===== config.mk =====
export PLATFORM = ihp-sg13g2
export DESIGN_NAME = prog_loader_flat
export DESIGN_NICKNAME = d
export VERILOG_FILES = /design/src/rtl/prog_loader_if.sv /design/src/rtl/prog_loader.sv /design/src/flat_wrapper.sv
export SDC_FILE = /design/constraint.sdc
export NUM_CORES = 1
export LEC_CHECK = 0
export ABC_AREA = 1
export BUFFER_PORTS_ARGS = -buffer_cell sg13g2_buf_2
export CAP_MARGIN = 20
export CELL_PAD_IN_SITES_DETAIL_PLACEMENT = 1
export CELL_PAD_IN_SITES_GLOBAL_PLACEMENT = 2
export CORE_MARGIN = 17
export CORE_UTILIZATION = 39
export DETAILED_ROUTE_END_ITERATION = 16
export PLACE_DENSITY_LB_ADDON = 0.08
export SLEW_MARGIN = 30
export SYNTH_ARGS = -nofsm -noshare
export SYNTH_HDL_FRONTEND = slang
export SYNTH_SLANG_ARGS = --single-unit

===== constraint.sdc =====
create_clock -name prog_clk -period 2.05 [get_ports prog_clk]
set_input_delay 0.1025 -clock prog_clk [delete_from_list [all_inputs] [get_ports prog_clk]]
set_output_delay 0.1025 -clock prog_clk [all_outputs]
set_load 0.03 [all_outputs]

===== src/rtl/prog_loader_if.sv =====
// prog_loader_if: byte-stream input and program-memory write/status bundle of the RAT program loader
interface prog_loader_if #(
  parameter int ADDR_W = 10,
  parameter int DATA_W = 18
);
  logic [7:0]        rx_data;
  logic              rx_valid;
  logic              rx_ready;
  logic              prog_we;
  logic [ADDR_W-1:0] prog_waddr;
  logic [DATA_W-1:0] prog_wdata;
  logic              mcu_hold;
  logic              busy;
  logic              load_done;
  logic              load_err;
  modport master (
    output rx_data, rx_valid,
    input  rx_ready, prog_we, prog_waddr, prog_wdata, mcu_hold, busy, load_done, load_err
  );
  modport slave (
    input  rx_data, rx_valid,
    output rx_ready, prog_we, prog_waddr, prog_wdata, mcu_hold, busy, load_done, load_err
  );
endinterface


===== src/rtl/prog_loader.sv =====
// prog_loader: loads a sync/count/3-byte-word/XOR-checksum frame into program memory, holding the MCU in reset meanwhile
module prog_loader #(
  parameter int          ADDR_W      = 10,
  parameter int          DATA_W      = 18,
  parameter logic [7:0]  SYNC_BYTE   = 8'hA5,
  parameter int          TIMEOUT_CYC = 1_000_000
) (
  input logic         prog_clk,
  input logic         rst,
  prog_loader_if.slave bus
);
  typedef enum logic [3:0] {IDLE, CNT_HI, CNT_LO, B2, B1, B0, WRITE, CHK, DONE, ERR} state_t;
  localparam int TW = $clog2(TIMEOUT_CYC + 1);
  state_t            state, nxt;
  logic [TW-1:0]     timer;
  logic [ADDR_W-1:0] cnt, waddr;
  logic [7:0]        chk, b2, b1;
  logic [23:0]       word;
  logic              acc, sync, timed, tout;
  assign bus.rx_ready  = state != WRITE && state != DONE;
  assign bus.prog_we   = state == WRITE;
  assign bus.busy      = state != IDLE && state != ERR;
  assign bus.load_done = state == DONE;
  assign bus.load_err  = state == ERR;
  assign acc   = bus.rx_valid & bus.rx_ready;
  assign sync  = acc && bus.rx_data == SYNC_BYTE;
  assign timed = state inside {CNT_HI, CNT_LO, B2, B1, B0, CHK};
  assign tout  = timed && !acc && timer == TW'(TIMEOUT_CYC - 1);
  assign word  = {b2, b1, bus.rx_data};
  always_comb begin
    nxt = state;
    case (state)
      IDLE, ERR: nxt = sync ? CNT_HI : state;
      CNT_HI:    nxt = acc ? CNT_LO : state;
      CNT_LO:    nxt = acc ? B2 : state;
      B2:        nxt = acc ? B1 : state;
      B1:        nxt = acc ? B0 : state;
      B0:        nxt = acc ? WRITE : state;
      WRITE:     nxt = waddr == cnt ? CHK : B2;
      CHK:       nxt = acc ? (bus.rx_data == chk ? DONE : ERR) : state;
      DONE:      nxt = IDLE;
      default:   nxt = IDLE;
    endcase
    if (tout) nxt = ERR;
  end
  always_ff @(posedge prog_clk or posedge rst) begin
    if (rst) begin
      state          <= IDLE;
      timer          <= '0;
      cnt            <= '0;
      waddr          <= '0;
      chk            <= '0;
      b2             <= '0;
      b1             <= '0;
      bus.prog_waddr <= '0;
      bus.prog_wdata <= '0;
      bus.mcu_hold   <= 1'b0;
    end else begin
      state <= nxt;
      timer <= (acc || !timed) ? '0 : timer + 1'b1;
      if (sync && (state == IDLE || state == ERR)) begin
        bus.mcu_hold <= 1'b1;
        chk          <= '0;
        waddr        <= '0;
      end
      if (state == DONE) bus.mcu_hold <= 1'b0;
      if (acc && state inside {CNT_HI, CNT_LO, B2, B1, B0}) chk <= chk ^ bus.rx_data;
      if (acc && state == CNT_HI) cnt[ADDR_W-1:8] <= bus.rx_data[ADDR_W-9:0];
      if (acc && state == CNT_LO) cnt[7:0] <= bus.rx_data;
      if (acc && state == B2) b2 <= bus.rx_data;
      if (acc && state == B1) b1 <= bus.rx_data;
      if (acc && state == B0) begin
        bus.prog_waddr <= waddr;
        bus.prog_wdata <= word[DATA_W-1:0];
      end
      if (state == WRITE) waddr <= waddr + 1'b1;
    end
  end
endmodule


===== src/flat_wrapper.sv =====
// flat-port wrapper written by rule: the top's interface ports become plain ports
module prog_loader_flat 
#(
  parameter int          ADDR_W      = 10,
  parameter int          DATA_W      = 18,
  parameter logic [7:0]  SYNC_BYTE   = 8'hA5,
  parameter int          TIMEOUT_CYC = 1_000_000
)
  (prog_clk, rst, bus_rx_data, bus_rx_valid, bus_rx_ready, bus_prog_we, bus_prog_waddr, bus_prog_wdata, bus_mcu_hold, bus_busy, bus_load_done, bus_load_err);
  prog_loader_if #(.ADDR_W(ADDR_W), .DATA_W(DATA_W)) bus_i ();
  input logic prog_clk;
  input logic rst;
  input wire logic [$bits(bus_i.rx_data)-1:0] bus_rx_data;
  input wire logic [$bits(bus_i.rx_valid)-1:0] bus_rx_valid;
  output wire logic [$bits(bus_i.rx_ready)-1:0] bus_rx_ready;
  output wire logic [$bits(bus_i.prog_we)-1:0] bus_prog_we;
  output wire logic [$bits(bus_i.prog_waddr)-1:0] bus_prog_waddr;
  output wire logic [$bits(bus_i.prog_wdata)-1:0] bus_prog_wdata;
  output wire logic [$bits(bus_i.mcu_hold)-1:0] bus_mcu_hold;
  output wire logic [$bits(bus_i.busy)-1:0] bus_busy;
  output wire logic [$bits(bus_i.load_done)-1:0] bus_load_done;
  output wire logic [$bits(bus_i.load_err)-1:0] bus_load_err;
  assign bus_i.rx_data = bus_rx_data;
  assign bus_i.rx_valid = bus_rx_valid;
  assign bus_rx_ready = bus_i.rx_ready;
  assign bus_prog_we = bus_i.prog_we;
  assign bus_prog_waddr = bus_i.prog_waddr;
  assign bus_prog_wdata = bus_i.prog_wdata;
  assign bus_mcu_hold = bus_i.mcu_hold;
  assign bus_busy = bus_i.busy;
  assign bus_load_done = bus_i.load_done;
  assign bus_load_err = bus_i.load_err;
  prog_loader #(.ADDR_W(ADDR_W), .DATA_W(DATA_W), .SYNC_BYTE(SYNC_BYTE), .TIMEOUT_CYC(TIMEOUT_CYC)) u_core (.prog_clk(prog_clk), .rst(rst), .bus(bus_i));
endmodule

===== ihp-sg13g2_excerpts/config.mk =====
# Some lines of ihp-sg13g2/config.mk
# The design's config.mk overrides what is set with ?=.
export DONT_USE_CELLS += \
sg13g2_lgcp_1 \
sg13g2_sighold \
sg13g2_slgcp_1 \
sg13g2_dfrbp_2
export MIN_ROUTING_LAYER    ?= Metal2
export MAX_ROUTING_LAYER    ?= Metal5

===== ihp-sg13g2_excerpts/tech.lef =====
# Some lines of ihp-sg13g2/lef/sg13g2_tech.lef
LAYER Metal2
  TYPE ROUTING ;
  DIRECTION VERTICAL ;
  PITCH 0.48 ;
  WIDTH 0.20 ;
END Metal2
LAYER Metal3
  TYPE ROUTING ;
  DIRECTION HORIZONTAL ;
  PITCH 0.42 ;
  WIDTH 0.20 ;
END Metal3
LAYER Metal4
  TYPE ROUTING ;
  DIRECTION VERTICAL ;
  PITCH 0.48 ;
  WIDTH 0.20 ;
END Metal4
LAYER Metal5
  TYPE ROUTING ;
  DIRECTION HORIZONTAL ;
  PITCH 0.42 ;
  WIDTH 0.20 ;
END Metal5
# Some lines of ihp-sg13g2/lef/sg13g2_stdcell.lef
SITE CoreSite
  CLASS CORE ;
  SIZE 0.48 BY 3.78 ;
END CoreSite

===== ihp-sg13g2_excerpts/setRC.tcl =====
# Some lines of ihp-sg13g2/setRC.tcl
# kohm/um and pF/um, for estimates until the routed wires are extracted.
set_layer_rc -layer Metal2 -resistance 2.53519E-03 -capacitance 1.69121E-04
set_layer_rc -layer Metal3 -resistance 1.54329E-03 -capacitance 1.82832E-04
set_layer_rc -layer Metal4 -resistance 6.31424E-04 -capacitance 1.66454E-04
set_layer_rc -layer Metal5 -resistance 6.84051E-04 -capacitance 8.57431E-05
set_wire_rc -signal -resistance 2.07259E-03 -capacitance 1.73072E-04
set_wire_rc -clock -resistance 2.48603E-03 -capacitance 1.44812E-04

===== ihp-sg13g2_excerpts/cells.lib =====
/* An excerpt, not the whole library; the values are those that the flow read. It holds, for a
   selection of cell families, the type with the most instances after synthesis of run 1. Some cells
   of the worst setup path after layout of run 1 are included. Delay tables are given for some arcs
   of that path. The other tables are samples, cut to their first index points. Everything else is
   left out. */
/* ihp-sg13g2/lib/sg13g2_stdcell_typ_1p20V_25C.lib */
library (sg13g2_stdcell_typ_1p20V_25C) {
  delay_model : table_lookup;
  capacitive_load_unit (1,pf);
  leakage_power_unit : "1pW";
  time_unit : "1ns";
  voltage_unit : "1V";
  nom_temperature : 25;
  nom_voltage : 1.2;
  operating_conditions (sg13g2_stdcell_typ_1p20V_25C) {
    process : 1;
    temperature : 25;
    voltage : 1.2;
  }
  lu_table_template (TIMING_DELAY_7x7ds1) {
    variable_1 : input_net_transition;
    variable_2 : total_output_net_capacitance;
  }
  power_lut_template (passive_POWER_7x1ds1) {
    variable_1 : input_transition_time;
  }
  cell (sg13g2_dfrbpq_1) {
    area : 48.9888;
    cell_leakage_power : 510.516;
    pin (Q) {
      direction : "output";
      function : "IQ";
      timing () {
        related_pin : "CLK";
        timing_sense : non_unate;
        timing_type : rising_edge;
        cell_fall (TIMING_DELAY_7x7ds1) {
          index_1 ("0.0186, 0.0966, 0.174, 0.3294, 0.6408, 1.263, 2.5074");
          index_2 ("0.001, 0.0234, 0.039, 0.0648, 0.108, 0.18, 0.3");
          values ( \
            "0.154285, 0.209118, 0.243731, 0.300859, 0.396453, 0.555453, 0.820278", \
            "0.191894, 0.246853, 0.281603, 0.338701, 0.434144, 0.593605, 0.857955", \
            "0.217177, 0.272107, 0.306819, 0.363899, 0.459339, 0.618299, 0.883161", \
            "0.253708, 0.308658, 0.343414, 0.400468, 0.495945, 0.654813, 0.919667", \
            "0.304544, 0.359502, 0.394272, 0.451322, 0.546755, 0.705678, 0.97054", \
            "0.373717, 0.428682, 0.463415, 0.520528, 0.615938, 0.774976, 1.03977", \
            "0.460282, 0.51517, 0.549932, 0.607023, 0.702482, 0.861511, 1.12629" \
          );
        }
      }
    }
    pin (CLK) {
      direction : "input";
      capacitance : 0.00276968;
      internal_power () {
        rise_power (passive_POWER_7x1ds1) {
          index_1 ("0.0186, 0.0966, 0.174");
          values ( \
            "0.0110468, 0.0106605, 0.0106869" \
          );
        }
      }
    }
    pin (D) {
      direction : "input";
      capacitance : 0.00141962;
    }
    pin (RESET_B) {
      direction : "input";
      capacitance : 0.00508666;
    }
    ff (IQ,IQN) {
      clear : "RESET_B'";
      clocked_on : "CLK";
      next_state : "D";
    }
  }
  cell (sg13g2_inv_1) {
    area : 5.4432;
    cell_leakage_power : 63.0032;
    pin (Y) {
      direction : "output";
      function : "!(A)";
      timing () {
        related_pin : "A";
        timing_sense : negative_unate;
        timing_type : combinational;
        cell_fall (TIMING_DELAY_7x7ds1) {
          index_1 ("0.0186, 0.0966, 0.174, 0.3294, 0.6408, 1.263, 2.5074");
          index_2 ("0.001, 0.0234, 0.039, 0.0648, 0.108, 0.18, 0.3");
          values ( \
            "0.0198838, 0.0721482, 0.106608, 0.163526, 0.258838, 0.417664, 0.68239", \
            "0.0396842, 0.11785, 0.155482, 0.21366, 0.309006, 0.467732, 0.732414", \
            "0.0504068, 0.151895, 0.196172, 0.259858, 0.357974, 0.517016, 0.781368", \
            "0.0639681, 0.20284, 0.259958, 0.33725, 0.447722, 0.613551, 0.87889", \
            "0.0825663, 0.278092, 0.355484, 0.457674, 0.59548, 0.788178, 1.07181", \
            "0.10692, 0.382434, 0.493138, 0.633677, 0.820791, 1.06594, 1.40599", \
            "0.138582, 0.518518, 0.678865, 0.883179, 1.1421, 1.4823, 1.92415" \
          );
        }
      }
    }
    pin (A) {
      direction : "input";
      capacitance : 0.00286745;
    }
  }
  cell (sg13g2_nand2_1) {
    area : 7.2576;
    cell_leakage_power : 81.2456;
    pin (Y) {
      direction : "output";
      function : "!(A*B)";
    }
    pin (A) {
      direction : "input";
      capacitance : 0.00288593;
    }
    pin (B) {
      direction : "input";
      capacitance : 0.00297812;
    }
  }
  cell (sg13g2_nor2_1) {
    area : 7.2576;
    cell_leakage_power : 82.9235;
    pin (Y) {
      direction : "output";
      function : "!(A+B)";
    }
    pin (A) {
      direction : "input";
      capacitance : 0.00304068;
    }
    pin (B) {
      direction : "input";
      capacitance : 0.00291906;
    }
  }
  cell (sg13g2_nor2b_1) {
    area : 9.072;
    pin (Y) {
      direction : "output";
      function : "!(A+!B_N)";
      timing () {
        related_pin : "A";
        timing_sense : negative_unate;
        timing_type : combinational;
        cell_rise (TIMING_DELAY_7x7ds1) {
          index_1 ("0.0186, 0.0966, 0.174, 0.3294, 0.6408, 1.263, 2.5074");
          index_2 ("0.001, 0.0234, 0.039, 0.0648, 0.108, 0.18, 0.3");
          values ( \
            "0.035322, 0.168088, 0.258256, 0.406608, 0.655046, 1.06863, 1.75833", \
            "0.0582541, 0.20336, 0.293643, 0.442558, 0.691437, 1.1055, 1.79641", \
            "0.0706163, 0.236802, 0.328509, 0.477004, 0.725775, 1.13966, 1.83025", \
            "0.0874777, 0.29499, 0.396034, 0.549591, 0.798989, 1.21307, 1.90281", \
            "0.110197, 0.382883, 0.507566, 0.682776, 0.945476, 1.363, 2.05223", \
            "0.139934, 0.503086, 0.664438, 0.88547, 1.19399, 1.64713, 2.34657", \
            "0.178388, 0.659803, 0.878622, 1.17002, 1.56731, 2.11396, 2.89765" \
          );
        }
      }
    }
    pin (A) {
      direction : "input";
      capacitance : 0.00292348;
    }
    pin (B_N) {
      direction : "input";
      capacitance : 0.00226593;
    }
  }
  cell (sg13g2_o21ai_1) {
    area : 9.072;
    cell_leakage_power : 126.64;
    pin (Y) {
      direction : "output";
      function : "!((A1+A2)*B1)";
    }
    pin (A1) {
      direction : "input";
      capacitance : 0.00337155;
    }
    pin (A2) {
      direction : "input";
      capacitance : 0.0033406;
    }
    pin (B1) {
      direction : "input";
      capacitance : 0.00320963;
    }
  }
}

# The excerpt's cells in the synthesized netlist of run 1
# lib_cell n area_um2
set synth_cell_usage {}
lappend synth_cell_usage {dfrbpq_1 91 4458.0}
lappend synth_cell_usage {nand2_1 65 471.7}
lappend synth_cell_usage {o21ai_1 62 562.5}
lappend synth_cell_usage {inv_1 52 283.0}
lappend synth_cell_usage {nor2_1 33 239.5}
lappend synth_cell_usage {nor2b_1 6 54.4}
lappend synth_cell_usage {{types not in the excerpt (20)} 113 1290.0}
lappend synth_cell_usage {{all cells} 422 7359.2}

# Cell delays on the worst setup path of the routed design of run 1
# With extracted wires. A load is pins plus wire; the timer also models wire resistance, so a delay can differ from the table's value at that load.
dict set report layout_path_start {
  kind {register to register}
  launch_clk_at_ns 0.3322
}
# lib_cell pins edges wire_delay_in_ns input_slew_ns load_pF arc_delay_ns
set layout_arcs {}
lappend layout_arcs {dfrbpq_1 CLK->Q rise->fall 0.0000 0.0350 0.0231 0.2160}
lappend layout_arcs {nor2_1 A->Y fall->rise 0.0004 0.0772 0.0075 0.0995}
lappend layout_arcs {inv_1 A->Y rise->fall 0.0001 0.0856 0.0116 0.0722}
lappend layout_arcs {nor3_1 C->Y fall->rise 0.0000 0.0537 0.0180 0.2197}
lappend layout_arcs {nor2_1 A->Y rise->fall 0.0002 0.2541 0.0072 0.1073}
lappend layout_arcs {nand2_1 A->Y fall->rise 0.0001 0.0721 0.0074 0.0595}
lappend layout_arcs {inv_1 A->Y rise->fall 0.0001 0.0481 0.0280 0.0997}
lappend layout_arcs {nor2_2 B->Y fall->rise 0.0004 0.0930 0.0265 0.1407}
lappend layout_arcs {inv_1 A->Y rise->fall 0.0003 0.1282 0.0343 0.1594}
lappend layout_arcs {nor3_1 C->Y fall->rise 0.0003 0.1259 0.0039 0.1137}
lappend layout_arcs {inv_1 A->Y rise->fall 0.0000 0.1021 0.0083 0.0663}
lappend layout_arcs {nor2b_1 A->Y fall->rise 0.0001 0.0458 0.0124 0.1133}
lappend layout_arcs {inv_1 A->Y rise->fall 0.0001 0.1200 0.0081 0.0701}
lappend layout_arcs {nand2_1 A->Y fall->rise 0.0000 0.0485 0.0094 0.0578}
lappend layout_arcs {o21ai_1 A2->Y rise->fall 0.0001 0.0663 0.0033 0.0638}
dict set report layout_path_end {
  arrival_ns 1.9933
  t_required_ns 2.2648
  slack_ns 0.2715
}

==> metrics.md, run 1 <==
| Metric | Value |
|---|---|
| Detailed-placement wirelength estimate | 10.4 mm |
| Placed Cells | 489 |
| IO buf count | 44 |
| Number of global-route vias before repair | 3475 |
| Clock transition at the registers of the reported paths | 0.04 ns |
| Gr ovfl total | 0 |
| FP Rows | 35 |
| Routed length per placed instance | between 20 and 30 µm |
| Worst slew pin tran | 0.400 ns |
| Tap cells | 0 |
| Final count of pins violating max slew | 0 |
| Metal2 wire length | 6.51 mm |
| # nets final | 519 |
| DRC | 0 |
| Setup CP Type | reg2reg |
| Starting Density | between 40 and 50% |
| First drt pass iteration count | 4 |
| Metal3 WL post-DR | 6.76 mm |
| Setup Buffers After CTS | 0 |
| Worst Hold Class | in2reg |
| Ports | 45 |
| FMAX | 562 MHz |
| Status | complete, but fails checks |
| Mapped Area | 0.00736 mm² |
| Seq/Total Area, Yosys | 60.6% |
| Critical Path Fanout Max | 7 |
| MaxCap Viol Count | 0 |
| Layer with the highest usage | Metal2 |
| Area growth from synthesis to layout | 13.6% |
| Final Hold Violating Endpoints | 0 |
| Multi-input logic area | 0.00253 mm² |
| Fin crit period | 1.78 ns |
| Setup violators final | 0 |
| Largest net degree at the start of global routing | 17 |
| Die height | approximately 170 µm |
| Peak VDD IR | 0.00544 V |
| Initial antenna violation count | 0 |
| Largest area contributor in the netlist | dfrbpq_1 |
| Top cell type's share of synthesized area | 60.6% |
| Clock root cell | buf_4 |
| Final Non-Filler Cells | 511 |
| Cts repair resizes | 0 |
| Failing checks | fanout limit |
| Most common cell on crit path | inv_1 |
| Delay of the slowest critical-path stage | 0.22 ns |
| Fillcell total | 1234 |
| Syn Inst Count | roughly 420 |
| RSZ-0062 raised after global routing | false |
| Worst path slowest cell | dfrbpq_1 |
| GRT Total Usage | under 10% |
| Post-route clock period utilization | between 80% and 90% |
| Arr. time, crit path | slightly below 2 ns |
| Depth of the CTS H-tree | 4 |
| Gpl congestion | a little under 0.5 |
| Worst skew pair latency | 0.34 ns |
| Critical path, cell by cell | nor2_1 > inv_1 > nor3_1 > nor2_1 > nand2_1 > inv_1 > nor2_2 > inv_1 > nor3_1 > inv_1 > nor2b_1 > inv_1 > nand2_1 > o21ai_1 |
| Final ANT Viol Nets | 0 |
| Synth warnings | 1 |
| CTS tree | done |
| PD cells | just over 700 mW/mm² |
| CTS max path bufs | 2 |
| Die area | ~0.03 mm² |
| Clk_skew | 0.00395 ns |
| Main synth FF type | dfrbpq_1 |
| Max-fanout violation count | 1 |
| Vias per inst | 5.99 |
| GR Util Metal4 | 0% |
| Share of cells above drive strength 1 | 14.5% |
| Clk sinks | 91 |
| Die width | 171 µm |
| Iter 0 DRT Violations | 103 |
| CP required | approximately 2.3 ns |
| Cts hold-fix bufs | 0 |
| Crit path launch type | flip-flop |
| Relative slew slack | a little over four fifths |
| # diodes | 0 |
| Routed wl Metal4 | roughly 76 µm |
| Setup TNS | 0 ns |
| Via count | 3060 |
| Grt Metal2 use | between 10 and 15% |
| Routed WL | approximately 13 mm |
| CORE AREA | 0.0181 mm² |
| Most common cell in the netlist | dfrbpq_1 |
| Net Count, Synth | 433 |
| Metal3 GRT Util | 11.8% |
| First-pass GRT wire length | 22.0 mm |
| Dominant cells by area after synthesis | dfrbpq_1 (61%), o21ai_1 (7.6%), nand2_1 (6.4%), inv_1 (3.8%), nor2_1 (3.3%) |
| Post-Syn Area per Cell | 17.4 µm² |
| Post-synth top cells | dfrbpq_1 (91), nand2_1 (65), o21ai_1 (62) |
| CP delay by family, top | simple AND/OR/NAND/NOR gates |
| Register area | between 0.004 and 0.005 mm² |
| Leak Pwr | 606 nW |
| Yosys reg bits | 91 |
| Number of CTS-inserted buffers | 17 |
| Post-synth cell types | 26 |
| CP bufs+invs | 5 |
| Endpoint class of the critical path | flip-flop |
-- flip-flops by register name, indices dropped and copies added, names as in the netlist --
name,cells
u_core.timer,20
u_core.bus.prog_wdata,18
u_core.bus.prog_waddr,10
u_core.cnt,10
u_core.waddr,10
u_core.b1,8
u_core.chk,8
u_core.state,4
u_core.b2,2
u_core.bus.mcu_hold,1
-- cell usage in the layout (no fill, tap or decap), types with 13 or more instances in the layout --
cell / n
inv_1: 57
o21ai_1: 62
dfrbpq_1: 91
nor2_1: 33
buf_1: 31
buf_2: 45
buf_8: 17
nand3_1: 13
a21oi_1: 14
nor3_1: 20
nand2_1: 65
-- path summary, 6_finish.rpt --
path / start / end / slack [ns] / depth (start not counted)
min in group asynchronous: rst / u_core.chk[1] / 0.08 / 2
max: u_core.state[0] / u_core.state[1] / 0.27 / 14
max in group asynchronous: rst / u_core.bus.prog_waddr[9] / 1.35 / 5
min: bus_rx_data[7] / u_core.chk[7] / 0.04 / 3
min reg2reg: u_core.bus.prog_waddr[7] / u_core.bus.prog_waddr[7] / 0.29 / 2
max reg2reg: u_core.state[0] / u_core.state[1] / 0.27 / 14
-- cells by family (layout without fill, tap and decap cells) --
| kind of cell | count (synthesis) | after routing | share of synthesized area [%] |
|---|---|---|---|
| multiplexers | 12 | 12 | 2.96 |
| buffers and inverters | 63 | 152 | 5.00 |
| XOR/XNOR | 18 | 18 | 3.55 |
| AO/OA/AOI/OAI | 77 | 77 | 9.54 |
| AND/OR/NAND/NOR | 161 | 161 | 18.4 |
| flip-flops | 91 | 91 | 60.6 |
-- metal layers --
layer / vias up / part of all wire [%]
Metal1: 1636 / -
Metal2: 1407 / 49
Metal3: 15 / 51
Metal4: 2 / 0.57
Metal5: - / 0.20
-- report_power, final --
group	internal (W)	total (W)	switching, W
Combinational	0.000543	0.00144	0.000894
Sequential	0.00322	0.00345	0.000226
Clock	0.000596	0.00104	0.000439
-- worst min-delay path, stage by stage --
cell     delay (ns)
buf_2          0.07
xnor2_1        0.10
o21ai_1        0.07
-- per-stage QoR --
stage	setup WS (ns)	power, W	hold WS, ns	instance area (µm²)	utilization, %
floorplan	0.167	0.00444	0.241	7360	-
global placement	0.269	0.00491	0.268	7940	43.9
detailed placement	0.239	0.00493	0.280	7940	43.9
CTS	0.232	0.00599	0.0297	8360	46.2
global route	0.0159	0.00625	0.0159	8360	46.2
finish	0.271	0.00592	0.0410	8360	46.2
-- cell type report --
cell class / instances / share of cell area [%]
Clock buffer: 17 / 4.69
Multi-Input combinational cell: 268 / 30.3
Clock inverter: 5 / 0.326
Sequential cell: 91 / 53.3
Inverter: 53 / 3.52
Timing Repair Buffer: 77 / 7.86
No activity file was read; power rests on OpenSTA's default activity.
==> run 2: changes to the inputs <==
CORE_ASPECT_RATIO = 0.75   (was not set)
CORE_UTILIZATION = 40   (was 39)
TNS_END_PERCENT = 20   (was not set)
clock period = 2.2 ns   (was 2.05 ns; I/O delays follow)
==> metrics.md, run 2 (synthesis gave the netlist of run 1 again) <==
| Metric | Value |
|---|---|
| CTS max path bufs | 2 |
| P_sw | 0.00158 W |
| First drt pass iteration count | 4 |
| Clock transition at the registers of the reported paths | around 0.03 ns |
| Die width | 191 µm |
| FP Rows | 30 |
| MaxCap Viol Count | 0 |
| Critical Path Fanout Max | 4 |
| Tap cells | 0 |
| Placed Cells | 486 |
| Leak Pwr | approximately 570 nW |
| Register share of total power | 52.2% |
| Worst skew pair latency | 0.30 ns |
| Most frequent cells in the layout | dfrbpq_1 (91), nand2_1 (65), o21ai_1 (62), inv_1 (57), buf_2 (45) |
| CORE AREA | 0.0177 mm² |
| Post-route clock period utilization | 86.4% |
| Area growth from synthesis to layout | 17.9% |
| Via count | 3061 |
| Vias per inst | 6.03 |
| Number of CTS-inserted buffers | 17 |
| Iter 0 DRT Violations | 80 |
| DRC | 0 |
| Worst slew pin tran | 0.531 ns |
| Share of cells above drive strength 1 | 14.4% |
| Ports | 45 |
| Most flop-heavy register | u_core.timer |
| P_int | 0.00460 W |
| Setup Buffers After CTS | 0 |
| # nets final | 516 |
| Die area | 0.0289 mm² |
| Clk pwr share | a little over a quarter |
| Final count of pins violating max slew | 0 |
| Fillcell total | 1166 |
| Largest net degree at the start of global routing | 17 |
| Max FFs per register | 20 |
| GRT Total Usage | under 10% |
| Final Hold Violating Endpoints | 0 |
| RSZ-0062 raised after global routing | false |
| # diodes | 0 |
| Final total power | about 0.0062 W |
| Peak VDD IR | 0.00520 V |
| Relative slew slack | 78.8% |
| Gpl congestion | 0.484 |
| Depth of the CTS H-tree | 4 |
| CP required | 2.37 ns |
| Multi-input logic area | 0.00253 mm² |
| Biggest regs | u_core.timer: 20 flops, u_core.bus.prog_wdata: 18 flops |
| Failing checks | fanout limit |
| Setup TNS | 0 ns |
| Final Non-Filler Cells | between 500 and 600 |
| Number of global-route vias before repair | ~3500 |
| PD cells | 712 mW/mm² |
| Clk sinks | 91 |
| Cts hold-fix bufs | 0 |
| Combinational Power Share | 21.8% |
| Commonest non-fill, non-tap cell in the layout | dfrbpq_1 |
| Arr. time, crit path | 2.07 ns |
| Register area | 0.00446 mm² |
| Starting Density | 41.6% |
| Final ANT Viol Nets | 0 |
| IO buf count | 44 |
| Detailed-placement wirelength estimate | 10.9 mm |
| Sw Share | about 26% |
| First-pass GRT wire length | 22.4 mm |
| Routed length per placed instance | about 28 µm |
| Die height | 151 µm |
| Clock root cell | buf_8 |
| Cts repair resizes | 0 |
| Fin crit period | 1.90 ns |
| Initial antenna violation count | 0 |
| Gr ovfl total | 0 |
| Status | complete, but fails checks |
| FMAX | 526 MHz |
| Routed WL | approximately 14 mm |
| CTS tree | done |
| Endpoint class of the critical path | flip-flop |
| Setup violators final | 0 |
| Crit path launch type | flip-flop |
| Worst Hold Class | in2reg |
| Setup CP Type | reg2reg |
| Max-fanout violation count | 1 |
| Clk_skew | 0.0153 ns |
## run 2: layout make-up
cell class / count / area share (%)
flip-flops and latches: 91 / 51.4
repair buffers: 74 / 7.13
clock buffers: 17 / 8.63
clock inverters: 5 / 0.314
inverters: 53 / 3.39
multi-input cells: 268 / 29.2
## run 2: per-layer routing
layer | track usage (%) | wire length [µm] | vias up
Metal1 | - | - | 1627
Metal2 | 13.8 | 6490 | 1422
Metal3 | 13.2 | 7500 | 12
Metal4 | 0 | 43 | 0
Metal5 | 0 | 0 | -
## run 2: worst paths after layout
| path | slack (ns) | cells past startpoint | endpoint | startpoint |
|---|---|---|---|---|
| min reg2reg | 0.28 | 1 | u_core.timer[0] | u_core.timer[0] |
| max reg2reg | 0.30 | 11 | u_core.timer[19] | u_core.timer[0] |
| max in group asynchronous | 1.39 | 5 | u_core.bus.prog_waddr[7] | rst |
| min | 0.09 | 3 | u_core.chk[0] | bus_rx_data[0] |
| min in group asynchronous | 0.13 | 2 | u_core.chk[1] | rst |
| max | 0.30 | 11 | u_core.timer[19] | u_core.timer[0] |
## run 2: critical path, cell delays in order (launching register included)
cell and delay (ns):
dfrbpq_1 0.20, nand2_2 0.08, nor3_2 0.14, nand4_1 0.19, nor3_2 0.16, nand3_1 0.18
nor3_2 0.17, nand3_1 0.22, nor3_2 0.19, nand2_2 0.10, nand2b_2 0.04, nor2b_2 0.09
## run 2: metrics by stage
step	instance area (µm²)	util [%]	setup slack [ns]	hold WS, ns
2_1_floorplan	7360	-	0.311	0.248
3_3_place_gp	7900	44.7	0.361	0.268
3_5_place_dp	7900	44.7	0.343	0.279
4_1_cts	8680	49.1	0.310	0.0749
5_1_grt	8680	49.1	0.0746	0.0688
6_report	8680	49.1	0.300	0.0879
## run 2: power groups by stage
stage	clock network (W)	registers [W]	logic, W
2_1_floorplan	0	0.00340	0.000741
3_3_place_gp	0	0.00324	0.00134
3_5_place_dp	0	0.00325	0.00136
4_1_cts	0.00164	0.00323	0.00137
5_1_grt	0.00171	0.00327	0.00151
6_report	0.00161	0.00322	0.00135
